<file path="src/rtl/lsu_dmem_port.sv">
// Load/store initiator for the byte-addressed data memory: queues MEM-stage requests
// in order, range/alignment checks them, and returns one registered extended response each.
module lsu_dmem_port #(
    parameter int          DEPTH       = 4,
    parameter logic [31:0] BASE_ADDR   = 32'h01000000,
    parameter int          SIZE_BYTES  = 232,
    parameter int          CHECK_ALIGN = 1
) (
    input  logic        clk,
    input  logic        rst_n,
    input  logic        req_valid,
    output logic        req_ready,
    input  logic [31:0] req_addr,
    input  logic        req_we,
    input  logic [1:0]  req_size,
    input  logic        req_unsigned,
    input  logic [31:0] req_wdata,
    output logic        resp_valid,
    input  logic        resp_ready,
    output logic [31:0] resp_rdata,
    output logic        resp_err,
    output logic        resp_we,
    output logic [31:0] mem_address,
    output logic        mem_read_write,
    output logic [1:0]  mem_access_size,
    output logic [31:0] mem_data_in,
    input  logic [31:0] mem_data_out
);

    localparam int AW = $clog2(DEPTH);
    localparam int CW = AW + 1;

    logic [31:0]   fifo_addr_r  [DEPTH];
    logic          fifo_we_r    [DEPTH];
    logic [1:0]    fifo_size_r  [DEPTH];
    logic          fifo_uns_r   [DEPTH];
    logic [31:0]   fifo_wdata_r [DEPTH];
    logic          fifo_err_r   [DEPTH];
    logic [AW-1:0] wr_ptr_r;
    logic [AW-1:0] rd_ptr_r;
    logic [CW-1:0] count_r;

    logic          full_s;
    logic          empty_s;
    logic          push_s;
    logic          fire_s;
    logic [31:0]   head_addr_s;
    logic          head_we_s;
    logic [1:0]    head_size_s;
    logic          head_uns_s;
    logic [31:0]   head_wdata_s;
    logic          head_err_s;

    // Reject reserved sizes, misaligned accesses and anything not fully inside the window;
    // the end address is formed in 33 bits so accesses near 2^32 cannot wrap back in.
    function automatic logic req_err_f(input logic [31:0] addr, input logic [1:0] size);
        logic [32:0] end_addr;
        logic [32:0] limit;
        logic        misalign;
        end_addr = {1'b0, addr} + (33'd1 << size);
        limit    = {1'b0, BASE_ADDR} + 33'(SIZE_BYTES);
        misalign = (CHECK_ALIGN != 0) &&
                   (((size == 2'd1) && addr[0]) || ((size == 2'd2) && (addr[1:0] != 2'b00)));
        return (size == 2'd3) || misalign || (addr < BASE_ADDR) || (end_addr > limit);
    endfunction

    function automatic logic [31:0] load_ext_f(input logic [31:0] d, input logic [1:0] size,
                                               input logic uns);
        logic [31:0] r;
        case (size)
            2'd0:    r = {{24{~uns & d[7]}}, d[7:0]};
            2'd1:    r = {{16{~uns & d[15]}}, d[15:0]};
            default: r = d;
        endcase
        return r;
    endfunction

    assign full_s       = (count_r == CW'(DEPTH));
    assign empty_s      = (count_r == {CW{1'b0}});
    assign req_ready    = !full_s && rst_n;
    assign push_s       = req_valid && req_ready;
    assign fire_s       = !empty_s && (!resp_valid || resp_ready);
    assign head_addr_s  = fifo_addr_r[rd_ptr_r];
    assign head_we_s    = fifo_we_r[rd_ptr_r];
    assign head_size_s  = fifo_size_r[rd_ptr_r];
    assign head_uns_s   = fifo_uns_r[rd_ptr_r];
    assign head_wdata_s = fifo_wdata_r[rd_ptr_r];
    assign head_err_s   = fifo_err_r[rd_ptr_r];

    // Memory port driven straight from the FIFO head; a write strobes only on the issuing cycle.
    always_comb begin
        mem_read_write = 1'b0;
        if (empty_s) begin
            mem_address     = 32'h0;
            mem_access_size = 2'd0;
            mem_data_in     = 32'h0;
        end else begin
            mem_address     = head_addr_s;
            mem_access_size = head_size_s;
            mem_data_in     = head_wdata_s;
        end
        if (fire_s && head_we_s && !head_err_s) begin
            mem_read_write = 1'b1;
        end else begin
            mem_read_write = 1'b0;
        end
    end

    // FIFO entry storage, written at the tail on every accepted request.
    always_ff @(posedge clk or negedge rst_n) begin
        if (!rst_n) begin
            for (int i = 0; i < DEPTH; i++) begin
                fifo_addr_r[i]  <= 32'h0;
                fifo_we_r[i]    <= 1'b0;
                fifo_size_r[i]  <= 2'd0;
                fifo_uns_r[i]   <= 1'b0;
                fifo_wdata_r[i] <= 32'h0;
                fifo_err_r[i]   <= 1'b0;
            end
        end else if (push_s) begin
            fifo_addr_r[wr_ptr_r]  <= req_addr;
            fifo_we_r[wr_ptr_r]    <= req_we;
            fifo_size_r[wr_ptr_r]  <= req_size;
            fifo_uns_r[wr_ptr_r]   <= req_unsigned;
            fifo_wdata_r[wr_ptr_r] <= req_wdata;
            fifo_err_r[wr_ptr_r]   <= req_err_f(req_addr, req_size);
        end
    end

    // Pointers wrap naturally because DEPTH is a power of two.
    always_ff @(posedge clk or negedge rst_n) begin
        if (!rst_n) begin
            wr_ptr_r <= {AW{1'b0}};
            rd_ptr_r <= {AW{1'b0}};
            count_r  <= {CW{1'b0}};
        end else begin
            if (push_s) begin
                wr_ptr_r <= wr_ptr_r + AW'(1'b1);
            end
            if (fire_s) begin
                rd_ptr_r <= rd_ptr_r + AW'(1'b1);
            end
            case ({push_s, fire_s})
                2'b10:   count_r <= count_r + CW'(1'b1);
                2'b01:   count_r <= count_r - CW'(1'b1);
                default: count_r <= count_r;
            endcase
        end
    end

    // Response slot: loads on issue, clears once consumed, otherwise holds steady.
    always_ff @(posedge clk or negedge rst_n) begin
        if (!rst_n) begin
            resp_valid <= 1'b0;
            resp_rdata <= 32'h0;
            resp_err   <= 1'b0;
            resp_we    <= 1'b0;
        end else if (fire_s) begin
            resp_valid <= 1'b1;
            resp_err   <= head_err_s;
            resp_we    <= head_we_s;
            if (head_err_s || head_we_s) begin
                resp_rdata <= 32'h0;
            end else begin
                resp_rdata <= load_ext_f(mem_data_out, head_size_s, head_uns_s);
            end
        end else if (resp_valid && resp_ready) begin
            resp_valid <= 1'b0;
        end
    end

endmodule

</file>
<file path="config.mk">
export PLATFORM = ihp-sg13g2
export DESIGN_NAME = lsu_dmem_port
export DESIGN_NICKNAME = d
export VERILOG_FILES = /design/src/rtl/lsu_dmem_port.sv
export SDC_FILE = /design/constraint.sdc
export NUM_CORES = 1
export LEC_CHECK = 0
export BUFFER_PORTS_ARGS = -buffer_cell sg13g2_buf_1
export CAP_MARGIN = 15
export CORE_MARGIN = 18
export CORE_UTILIZATION = 40
export CTS_CLUSTER_DIAMETER = 120
export DETAILED_ROUTE_END_ITERATION = 12
export MAX_ROUTING_LAYER = Metal4
export PLACE_DENSITY = 0.68
export SYNTH_ARGS = -nofsm -noshare
export SYNTH_HDL_FRONTEND = slang
export SYNTH_SLANG_ARGS = --single-unit
</file>
<file path="constraint.sdc">
create_clock -name clk -period 1.05 [get_ports clk]
set_input_delay 0.105 -clock clk [delete_from_list [all_inputs] [get_ports clk]]
set_output_delay 0.105 -clock clk [all_outputs]
set_load 0.03 [all_outputs]
</file>
Yosys cells after proc, flatten, opt, wreduce, memory -nomap -nowiden
Index checks and enable logic that the tools add are counted.
{"block": "word_totals", "register_bits": 318, "out_inout_bits": 103, "elab_cells": 117}
{"block": "op_classes", "n_addsub": 5, "n_lt_le_gt_ge": 5, "n_eq_ne": 7, "n_shift": 1, "mux": 39, "bitwise_logic": 5, "reduce_logical": 24}
{"operator": "128-bit bitwise mux", "count": 2}
{"operator": "32-bit two-way mux", "count": 8}
{"operator": "32-bit binary-select mux with 2-bit select", "count": 2}
{"operator": "32-bit demux with 2-bit select", "count": 1}
{"operator": "32-bit case mux with 2 select lines", "count": 1}
{"operator": "32-bit by 33-bit adder with 33-bit output", "count": 1}
{"operator": "33-bit by 25-bit > comparator with 1-bit output (second input constant)", "count": 1}
{"operator": "1-bit by 2-bit left shift with 33-bit output (first input constant)", "count": 1}
{"operator": "32-bit by 25-bit less-than comparator with 1-bit output (second input constant)", "count": 1}
{"operator": "4-bit bitwise mux", "count": 3}
{"operator": "1-bit two-way mux", "count": 10}
{"operator": "1-bit logical AND", "count": 9}
{"operator": "8-bit bitwise mux", "count": 1}
{"operator": "2-bit two-way mux", "count": 4}
{"operator": "1-bit binary-select mux with 2-bit select", "count": 3}
{"operator": "2-bit by 1-bit equality test with 1-bit output (second input constant)", "count": 3}
{"operator": "2-bit equality test (second input constant)", "count": 3}
{"operator": "3-bit greater-or-equal comparator (second input constant)", "count": 2}
{"operator": "1-bit logical OR", "count": 6}
{"operator": "2-bit NOT with 3-bit output", "count": 2}
{"operator": "3-bit case mux with 2 select lines", "count": 1}
{"operator": "2-bit nonzero test", "count": 3}
{"operator": "2-bit by 1-bit adder with 2-bit output (second input constant)", "count": 2}
{"operator": "2-bit binary-select mux with 2-bit select", "count": 1}
{"operator": "other kinds (11)", "count": 15}

Longest topological paths before layout
Gate-level depths: netlist of run 1.
{"block": "logic_depth", "depth_word": 8, "mapped_depth": 11, "depth_no_buf": 6}

Worst setup path before layout of run 1
OpenSTA, ideal clock, no wires.
{"block": "synth_path", "path_kind": "reg2reg", "from": "register count_r[0]", "to": "register fifo_addr_r[76] (netlist name)", "arrival_ns": 1.133, "t_required_ns": 0.928, "slack_ns": -0.205, "stages_incl_launch_ff": 9, "period_less_slack_ns": 1.255, "cell_sequence": "dfrbpq_1 > buf_8 > nor2_2 > a21oi_2 > nand3_1 > nor2_2 > buf_8 > buf_16 > mux2_1"}
{"block": "synth_between", "elab_chain_cells": 4}
{"item": "start, declared", "line": "41", "source": "logic [CW-1:0] count_r;"}
{"item": "start signal, assigned", "line": "135", "source": "count_r <= {CW{1'b0}};"}
{"item": "start signal, assigned", "line": "144", "source": "2'b10: count_r <= count_r + CW'(1'b1);"}
{"item": "start signal, assigned", "line": "145", "source": "2'b01: count_r <= count_r - CW'(1'b1);"}
{"item": "3-bit equality test", "line": "78", "source": "assign full_s = (count_r == CW'(DEPTH));"}
{"item": "1-bit logical NOT", "line": "80", "source": "assign req_ready = !full_s && rst_n;"}
{"item": "1-bit logical AND", "line": "80"}
{"item": "net req_ready", "line": "12", "source": "output logic req_ready,"}
{"item": "1-bit logical AND", "line": "81", "source": "assign push_s = req_valid && req_ready;"}
{"item": "end signal, assigned by index", "line": "121", "source": "fifo_addr_r[wr_ptr_r] <= req_addr;"}
{"item": "end, declared", "line": "33", "source": "logic [31:0] fifo_addr_r [DEPTH];"}
The timed path passes the listed nets, and every way through them passes these cells.
A chain may end at the register's enable or synchronous reset.

Final worst setup path of run 1
{"block": "layout_path", "from": "register rd_ptr_r[0]", "to": "output port mem_read_write"}
{"block": "layout_between", "elab_chain_cells": 7, "word_cells_on_any_way": 11, "cone_classes": "mux (7); bitwise (1); reduce/logical (3)"}
{"item": "start, declared", "line": "40", "source": "logic [AW-1:0] rd_ptr_r;"}
{"item": "start signal, assigned", "line": "134", "source": "rd_ptr_r <= {AW{1'b0}};"}
{"item": "start signal, assigned", "line": "141", "source": "rd_ptr_r <= rd_ptr_r + AW'(1'b1);"}
{"item": "2-bit NOT with 3-bit output (not written as such) (*)", "line": "84, 88"}
{"item": "1-bit binary-select mux with 2-bit select (on tied branches)", "line": "84, 88"}
{"item": "1-bit two-way mux (on tied branches) (2 in series)", "line": "84, 88"}
{"item": "1-bit logical AND or 1-bit logical NOT (tied branches)", "line": "102", "source": "if (fire_s && head_we_s && !head_err_s) begin"}
{"item": "1-bit logical AND (*)", "line": "102"}
{"item": "1-bit two-way mux (*)", "line": "102"}
{"item": "end, declared", "line": "24", "source": "output logic mem_read_write,"}
Mark *: on every way between the ends. The rest lies on a longest branch, timed or not. The select of a mux whose other input is x is not followed.

==> flow_metrics.py, run 1 <==
metrics = {
    "status": {
        "status": "finished, violations left",
        "violations": "setup timing",
    },
    "grt": {
        "gr-usage-metal4": 0.00203,
        "grt_use_metal3": 0.137,
        "grt_pass1_wl_um": 83000,
        "grt.busiest_layer": "Metal2",
        "track_usage": 0.113,
        "gr-usage-metal2": 0.194,
        "grt_start_max_net_pins": 9,
        "first_global_vias": 11100,
        "antenna_found_initial": 0,
        "grt.overflow.total": 0,
    },
    "drt": {
        "vias": 9778,
        "wl_metal2_um": 28800,
        "wl_metal3_um": 25400,
        "drtPass1Iterations": 4,
        "wl_um": 54900,
        "dr_wl_metal4_um": 710,
        "drcViolationCount": 0,
        "drt-vias-per-instance": 6.30,
        "drtIter0Drc": 354,
        "ant_nets": 0,
        "wl_per_cell_um": 35.4,
    },
    "critical_path": {
        "crit_type": "flip-flop to output port",
        "critPathLaunchType": "flip-flop",
        "ff2ff_path_depth": 9,
        "endpoint_kind": "output port",
        "crit_path_cell_trace": "buf_8 > buf_16 > mux4_1 > buf_2 > buf_2 > and2_2 > buf_8",
        "crit_fanout": 7,
        "cp.required_ns": 0.94,
        "cpMaxStageDelayCell": "dfrbpq_2",
        "critPathArrivalTime_ns": 1.30,
        "slowest_delay_ns": 0.24,
    },
    "power_and_ir_drop": {
        "power.total_w": 0.0613,
        "powerDensity_nw_per_um2": 1700,
        "p_leak_nw": 2270,
        "ir_drop_mv": 27.1,
    },
    "synthesis": {
        "yosysWarnings": 1,
        "synth.top_cell.area_share": 0.583,
        "synth_cells": 1025,
        "synth.distinct_cells": 36,
        "synthTopCellsByArea": "dfrbpq_1 58%, mux2_1 17%, mux4_1 9.8%",
        "synth_nets": 1129,
        "synth-main-ff-cell": "dfrbpq_1",
        "synth_top_area_cell": "dfrbpq_1",
        "ys_ff_latch": 318,
        "syn_area_per_cell_um2": 26.1,
        "synth_area_um2": 26700,
        "ys_seq_area_frac": 0.583,
    },
    "clocking": {
        "cts_htree_levels": 3,
        "numCtsBuffers": 49,
        "cts_num_sinks": 318,
        "cts_root_buf": "buf_8",
        "clockBufferDepth": 3,
        "cts_tree": "built",
        "path_clk_slew_ns": 0.03,
        "worstSkewPairLatency_ns": 0.31,
    },
    "floorplanning": {
        "placementRows": 68,
        "die-height_um": 294,
        "core-area_um2": 66300,
        "die_area_um2": 86700,
        "start_util": 0.403,
        "io_pins": 207,
        "fp.dieW_um": 294,
        "n_tap_cell": 0,
    },
    "timing": {
        "max_freq_mhz": 714,
        "layout_setup_ws_ns": -0.351,
        "period_needed_ns": 1.40,
        "tightest_slew_ns": 0.239,
        "finalCritPeriodShare": 1.33,
        "finalSetupViolations": 376,
        "slew_violations": 0,
        "fin_skew_ns": 0.00997,
        "finalHoldViolCount": 0,
        "rsz0062_at_grt": "true",
        "tns_ns": -52.40,
        "slew_headroom": 0.905,
        "drv_fanout": 0,
    },
    "flow_run": {
        "max_cap_violations": 0,
    },
    "final_layout": {
        "seqCellArea_um2": 15600,
        "finalNetCount": 1657,
        "drive_gt1_frac": 0.258,
        "mostFrequentLayoutCell": "dfrbpq_1",
        "antennaDiodeCount": 0,
        "final_cell_mix": "315 x dfrbpq_1, 299 x buf_1, 257 x mux2_1",
        "area_growth_syn_to_layout_pct": 34.9,
        "fillCellCount": 3264,
        "multi_input_area_um2": 10300,
    },
    "place": {
        "gp_congestion": 0.631,
        "place_hpwl_um": 40200,
        "numPortBuffers": 206,
    },
    "hold_path": {
        "whs_path_depth": 2,
        "hp-class": "input pin to flip-flop",
    },
}
## per-layer routing
layer | share of wire | vias up
Metal1 | - | 5086
Metal2 | 0.52 | 4602
Metal3 | 0.46 | 90
Metal4 | 0.013 | 0
Metal5 | 0 | -
## state kept, by name, summed over array words and instances, names as in the netlist, 2 cells and up
register and cells:
count_r 3, rd_ptr_r 2, fifo_uns_r 4, fifo_err_r 4, fifo_addr_r 128, fifo_wdata_r 128
wr_ptr_r 2, resp_rdata 32, fifo_we_r 4, fifo_size_r 8
## kinds of logic after synthesis
kind of cell,synth area share
and+or+nand+nor,0.0593
muxes,0.273
AOI/OAI and AO/OA,0.0346
DFF,0.583
buffers and inverters,0.0442
xor gates and xnor gates,0.00544
## report_power, final
| group | total [W] | internal (W) | switching, W |
|---|---|---|---|
| combinational | 0.0256 | 0.0160 | 0.00968 |
| sequential | 0.0261 | 0.0241 | 0.00193 |
| clock | 0.00962 | 0.00615 | 0.00347 |
## final timing paths
path / slack (ns) / endpoint / start
setup / recovery: -0.35 / mem_read_write / rd_ptr_r[0]
hold / removal: 0.03 / fifo_wdata_r[113] / req_wdata[17]
setup reg to reg: -0.32 / resp_rdata[12] / rd_ptr_r[0]
hold reg to reg: 0.29 / resp_rdata[28] / resp_rdata[28]
max in group asynchronous: 0.14 / fifo_wdata_r[50] / rst_n
min in group asynchronous: 0.28 / fifo_wdata_r[108] / rst_n
## timing repair
| action | in CTS | in global routing |
|---|---|---|
| hold buffers | 31 | 0 |
| resized for setup | 287 | 71 |
| pin swaps | 21 | 9 |
| setup endpoints to repair | 369 | 381 |
| setup buffers | 30 | 17 |
| hold endpoints to repair | 39 | 0 |
## cell type report
| type | instances | share of cell area |
|---|---|---|
| flip-flops and latches | 318 | 0.432 |
| clock buffers | 49 | 0.0562 |
| clock inverters | 1 | 0.000201 |
| inverters | 15 | 0.00252 |
| multi-input cells | 606 | 0.287 |
| repair buffers | 563 | 0.222 |
## critical path: cells and delay by family, from the launching register on
| kind | cells | cell delay [ns] |
|---|---|---|
| simple gates | 1 | 0.11 |
| flops | 1 | 0.24 |
| mux | 1 | 0.22 |
| buf+inv | 5 | 0.41 |
## synth_stat cells (3+ instances only)
library cell  count
nor4_1            3
buf_1            27
a21oi_2           5
nor2b_1          71
nand3_1           8
xor2_1            4
nor2_1           12
a21oi_1          24
buf_4             8
xnor2_1           6
or2_1             3
buf_8             7
mux2_1          257
buf_2            38
o21ai_1          42
nor2_2            3
a21o_1            9
inv_1            13
and2_1            4
nand4_1           4
nand2b_1          4
a22oi_1          10
mux4_1           69
buf_16            6
nand2_1          51
dfrbpq_1        318
and4_1            5
## per-stage QoR
step / std cells / util / hold slack [ns] / setup slack (ns) / area [um^2]
finish: 1552 / 0.544 / 0.0340 / -0.351 / 36000
global route: 1552 / 0.544 / 0.000171 / -0.453 / 36000
CTS: 1541 / 0.535 / 0.00241 / -0.425 / 35400
detailed placement: 1432 / 0.463 / 0.276 / -0.467 / 30700
global placement: 1432 / 0.463 / 0.270 / -0.442 / 30700
floorplan: 1025 / - / 0.202 / -0.196 / 27900
Power figures use the tool's default switching activity.
==> inputs of run 2 (changes only) <==
--- a/config.mk
+++ b/config.mk
@@ -9,6 +9,7 @@
 export CAP_MARGIN = 15
 export CORE_MARGIN = 18
 export CORE_UTILIZATION = 40
+export CTS_BUF_LIST = sg13g2_buf_16
 export CTS_CLUSTER_DIAMETER = 120
 export DETAILED_ROUTE_END_ITERATION = 12
 export MAX_ROUTING_LAYER = Metal4
==> run 2 against run 1 <==
Net effect:
- clock skew down 0.0033 ns
- hold slack better by 0.010 ns
- first-iteration DRC count down 1.7%
- the run still ends with setup timing unresolved
- count of clock-buffer cells in the layout unchanged
- critical endpoint is now resp_rdata[31]
- via count down 1.8%
- critical path type is now flip-flop to flip-flop
- largest power group unchanged
- sequential power about the same
==> flow_metrics.py, run 2 (synthesized netlist as in run 1, its figures left out) <==
metrics = {
    "status": {
        "status": "finished, violations left",
        "violations": "setup timing",
    },
    "final_layout": {
        "mostFrequentLayoutCell": "dfrbpq_1",
        "fillCellCount": 3307,
        "drive_gt1_frac": 0.260,
        "multi_input_area_um2": 10300,
        "area_growth_syn_to_layout_pct": 33.2,
        "final_area_um2": 35600,
        "finalNetCount": 1627,
        "top_regs": "fifo_addr_r (128), fifo_wdata_r (128), resp_rdata (32)",
        "seqCellArea_um2": 15600,
        "antennaDiodeCount": 0,
        "final_cell_mix": "317 x dfrbpq_1, 302 x buf_1, 257 x mux2_1",
    },
    "drt": {
        "dr_wl_metal4_um": 472,
        "drcViolationCount": 0,
        "wl_metal3_um": 25200,
        "wl_um": 53300,
        "ant_nets": 0,
        "vias": 9604,
        "routed.top_layer": "Metal4",
        "drtPass1Iterations": 4,
        "drt-vias-per-instance": 6.31,
        "drtIter0Drc": 348,
        "wl_per_cell_um": 35.0,
        "wl_metal2_um": 27700,
    },
    "power_and_ir_drop": {
        "p_int_w": 0.0461,
        "sequentialPowerShare": 0.426,
        "power.total_w": 0.0611,
        "ir_drop_mv": 20.9,
        "switching_share": 0.246,
        "powerDensity_nw_per_um2": 1720,
        "p_sw_w": 0.0150,
        "combinationalPowerShare": 0.404,
        "p_leak_nw": 2280,
        "clockPowerShare": 0.170,
    },
    "critical_path": {
        "crit_type": "flip-flop to flip-flop",
        "critPathArrivalTime_ns": 1.53,
        "endpoint_kind": "flip-flop",
        "startpoint": "rd_ptr_r[0]",
        "ff2ff_path_depth": 8,
        "cp.required_ns": 1.18,
        "critPathLaunchType": "flip-flop",
        "reg2reg_from": "rd_ptr_r[0]",
        "crit_fanout": 8,
        "rr_endpoint": "resp_rdata[31]",
        "ff2ff_setup_slack_ns": -0.35,
    },
    "clocking": {
        "cts_num_sinks": 318,
        "cts_tree": "built",
        "cts_root_buf": "buf_16",
        "clockBufferDepth": 3,
        "cts_htree_levels": 3,
        "worstSkewPairLatency_ns": 0.26,
        "path_clk_slew_ns": 0.03,
        "numCtsBuffers": 49,
    },
    "place": {
        "place_area_um2": 30700,
        "gp_congestion": 0.631,
        "place_hpwl_um": 40200,
        "numPortBuffers": 206,
    },
    "flow_run": {
        "max_cap_violations": 0,
    },
    "grt": {
        "first_global_vias": 11000,
        "track_usage": 0.110,
        "grt_start_max_net_pins": 9,
        "antenna_found_initial": 0,
        "grt_pass1_wl_um": 80900,
        "grt.overflow.total": 0,
    },
    "hold_path": {
        "hold_path_end": "resp_rdata[0]",
        "whs_path_depth": 3,
        "hp-class": "input pin to flip-flop",
        "min-delay-start": "mem_data_out[0]",
    },
    "floorplanning": {
        "die_area_um2": 86700,
        "n_tap_cell": 0,
        "fp.dieW_um": 294,
        "start_util": 0.403,
        "placementRows": 68,
        "io_pins": 207,
        "core-area_um2": 66300,
        "die-height_um": 294,
    },
    "timing": {
        "finalSetupViolations": 369,
        "finalHoldViolCount": 0,
        "fin_skew_ns": 0.00668,
        "max_freq_mhz": 715,
        "tightest_slew_ns": 0.236,
        "slew_violations": 0,
        "finalCritPeriodShare": 1.33,
        "period_needed_ns": 1.40,
        "drv_fanout": 0,
        "layout_setup_ws_ns": -0.350,
        "rsz0062_at_grt": "true",
        "slew_headroom": 0.906,
    },
}
-- run 2: changes by cell type in the layout (fill, tap and decap cells not counted), sizes merged --
cell	before	now
dlygate4sd3	31	6
buf	581	576
-- run 2: area by class of cell --
type                            instances  area share
Clock buffer                           49      0.0625
Clock inverter                          1    0.000204
Inverter                               15     0.00255
Multi-Input combinational cell        606       0.291
Sequential cell                       318       0.438
Timing Repair Buffer                  533       0.206
-- run 2: timing repair --
| action | in CTS | in global routing |
|---|---|---|
| gates resized for setup | 270 | 57 |
| setup buffers | 23 | 15 |
| setup endpoints to repair | 371 | 381 |
| hold endpoints to repair | 6 | 0 |
| pin swaps | 25 | 6 |
| hold buffers | 6 | 0 |
-- run 2: critical path, cell delays in order (launching register included) --
cell and delay, ns:
dfrbpq_2 0.25, buf_1 0.12, mux4_1 0.26, buf_2 0.10
mux2_1 0.13, and2_2 0.13, buf_8 0.10, a21oi_1 0.04
o21ai_1 0.12
-- run 2: through the flow --
stage / setup TNS (ns) / hold slack (ns) / setup slack, ns / utilization / std cells
4_1_cts: -43.35 / 0.00333 / -0.404 / 0.528 / 1510
5_1_grt: -81.52 / 0.00788 / -0.442 / 0.537 / 1522
6_report: -48.80 / 0.0440 / -0.350 / 0.537 / 1522
2_1_floorplan: -26.54 / 0.202 / -0.196 / - / 1025
3_5_place_dp: -91.98 / 0.276 / -0.467 / 0.463 / 1432
3_3_place_gp: -83.56 / 0.270 / -0.442 / 0.463 / 1432
-- run 2: power groups by stage --
stage | Combinational [W] | Sequential (W) | Clock, W
final | 0.0247 | 0.0261 | 0.0104
after global routing | 0.0261 | 0.0265 | 0.0108
after CTS | 0.0238 | 0.0261 | 0.0104
after detailed placement | 0.0194 | 0.0262 | 0
after global placement | 0.0192 | 0.0260 | 0
after floorplan | 0.0145 | 0.0258 | 0
-- run 2: routing by layer --
metal	global-route usage	up-vias
Metal3	0.136	71
Metal4	0.000842	0
Metal2	0.187	4503
Metal5	-	-
Metal1	-	5030
-- run 2: worst max-delay path by stage --
stage	to	slack, ns	cells after the start
floorplan	fifo_addr_r[76]	-0.20	8
global placement	fifo_err_r[1]	-0.44	8
detailed placement	fifo_err_r[3]	-0.47	8
CTS	mem_read_write	-0.40	6
global route	mem_read_write	-0.44	6
finish	resp_rdata[31]	-0.35	8
==> inputs of run 3 (changes only) <==
==> constraint.sdc (replaced) <==
create_clock -name clk -period 1.05 [get_ports clk]
set_input_delay 0.105 -clock clk [delete_from_list [all_inputs] [get_ports clk]]
set_output_delay 0.105 -clock clk [all_outputs]
set_load 0.02 [all_outputs]
==> run 3 against run 2 <==
Net effect:
- the flow still finishes with violations (setup timing)
- power decreased by 1.8%
- global-route usage decreased by 0.13 points
- via count decreased by 0.68%
- critical endpoint is now mem_address[26]
- highest routed layer unchanged
==> flow_metrics.py, run 3 (synthesized netlist as in run 1, its figures left out) <==
metrics = {
    "power_and_ir_drop": {
        "p_leak_nw": 2290,
        "ir_drop_mv": 30.7,
        "powerDensity_nw_per_um2": 1690,
    },
    "drt": {
        "vias": 9539,
        "drt-vias-per-instance": 6.29,
        "ant_nets": 0,
        "wl_um": 53800,
        "drtIter0Drc": 343,
        "wl_per_cell_um": 35.5,
        "drtPass1Iterations": 4,
        "drcViolationCount": 0,
    },
    "critical_path": {
        "rr_endpoint": "resp_rdata[23]",
        "ff2ff_setup_slack_ns": -0.29,
        "critPathLaunchType": "flip-flop",
        "endpoint_kind": "output port",
        "crit_type": "flip-flop to output port",
        "crit_fanout": 8,
        "ff2ff_path_depth": 8,
        "reg2reg_from": "rd_ptr_r[0]",
        "startpoint": "rd_ptr_r[0]",
        "cp.required_ns": 0.94,
        "critPathArrivalTime_ns": 1.23,
        "setup.worst_path.end": "mem_address[26]",
    },
    "floorplanning": {
        "n_tap_cell": 0,
        "placementRows": 68,
        "core-area_um2": 66300,
        "die_area_um2": 86700,
        "start_util": 0.403,
        "die-height_um": 294,
        "fp.dieW_um": 294,
        "io_pins": 207,
    },
    "final_layout": {
        "mostFrequentLayoutCell": "dfrbpq_1",
        "drive_gt1_frac": 0.241,
        "top_regs": "fifo_addr_r (128), fifo_wdata_r (128), resp_rdata (32)",
        "stdcell_count": 1516,
        "fillCellCount": 3295,
        "final_cell_mix": "314 x dfrbpq_1, 300 x buf_1, 257 x mux2_1",
        "finalNetCount": 1621,
        "area_growth_syn_to_layout_pct": 32.9,
        "fin_util": 0.536,
        "antennaDiodeCount": 0,
    },
    "hold_path": {
        "min-delay-start": "mem_data_out[2]",
        "hp-class": "input pin to flip-flop",
    },
    "place": {
        "gp_congestion": 0.637,
        "numPortBuffers": 206,
        "placed_cells": 1419,
        "place_hpwl_um": 39500,
    },
    "timing": {
        "layout_setup_ws_ns": -0.286,
        "finalCritPeriodShare": 1.27,
        "finalSetupViolations": 345,
        "period_needed_ns": 1.34,
        "whs_ns": 0.0483,
        "finalHoldViolCount": 0,
        "rsz0062_at_grt": "true",
        "slew_headroom": 0.900,
        "tightest_slew_ns": 0.252,
        "fin_skew_ns": 0.00461,
        "max_freq_mhz": 748,
        "drv_fanout": 0,
        "slew_violations": 0,
    },
    "clocking": {
        "numCtsBuffers": 49,
        "cts_num_sinks": 318,
        "cts_root_buf": "buf_16",
        "worstSkewPairLatency_ns": 0.26,
        "clockBufferDepth": 3,
        "cts_htree_levels": 3,
        "path_clk_slew_ns": 0.02,
        "cts_tree": "built",
    },
    "status": {
        "status": "finished, violations left",
        "violations": "setup timing",
    },
    "grt": {
        "grt_pass1_wl_um": 79900,
        "grt.overflow.total": 0,
        "first_global_vias": 10900,
        "track_usage": 0.109,
        "grt_start_max_net_pins": 9,
        "antenna_found_initial": 0,
    },
    "flow_run": {
        "max_cap_violations": 0,
    },
}
==> run 3: layer usage <==
layer   vias to the layer above  GRT usage  wire length (um)
Metal3                       84      0.139             25900
Metal1                     5012          -                 -
Metal4                        0  0.0000990               383
Metal2                     4443      0.179             27600
Metal5                        -          -                 0
==> run 3: how the worst min path moves through the flow <==
stage / endpoint / slack [ns] / depth (start not counted)
final: resp_rdata[2] / 0.05 / 3
after global routing: resp_rdata[16] / 0.02 / 3
after CTS: resp_rdata[29] / 0.003 / 3
after detailed placement: resp_rdata[26] / 0.27 / 2
after global placement: resp_rdata[17] / 0.27 / 2
after floorplan: count_r[0] / 0.20 / 0
==> run 3: cell type report <==
type                    count  area [um^2]  share of cell area
inverters                  15         85.3             0.00240
repair buffers            527         7350               0.207
clock buffers              49         2220              0.0626
flip-flops and latches    318        15600               0.439
multi-input cells         606        10200               0.289
clock inverters             1         7.26            0.000204
==> run 3: power by group <==
part | internal (W) | switching, W
sequential | 0.0241 | 0.00198
clock | 0.00679 | 0.00354
combinational | 0.0150 | 0.00849
total | 0.0460 | 0.0140
==> run 3: metrics by stage <==
stage / total power [W] / setup slack (ns) / setup TNS, ns / cell area (um^2)
detailed placement: 0.0434 / -0.417 / -78.91 / 30200
finish: 0.0600 / -0.286 / -37.74 / 35500
global placement: 0.0431 / -0.393 / -74.84 / 30200
floorplan: 0.0384 / -0.155 / -13.25 / 27400
global route: 0.0623 / -0.386 / -63.11 / 35500
CTS: 0.0566 / -0.326 / -33.59 / 33900
==> run 3: worst max-delay path: stages, from the launching register on <==
cell	delay, ns
dfrbpq_2	0.24
buf_8	0.11
buf_16	0.08
buf_16	0.08
mux4_1	0.26
nor2b_2	0.11
buf_8	0.08
==> run 3: repair_timing <==
| item | in CTS | in global routing |
|---|---|---|
| endpoints found under the setup margin | 367 | 371 |
| pin swaps | 3 | 13 |
| hold endpoints to repair | 6 | 0 |
| resized for setup | 192 | 132 |
| hold buffers | 6 | 0 |
| setup buffers | 18 | 23 |
| cloned | 0 | 0 |
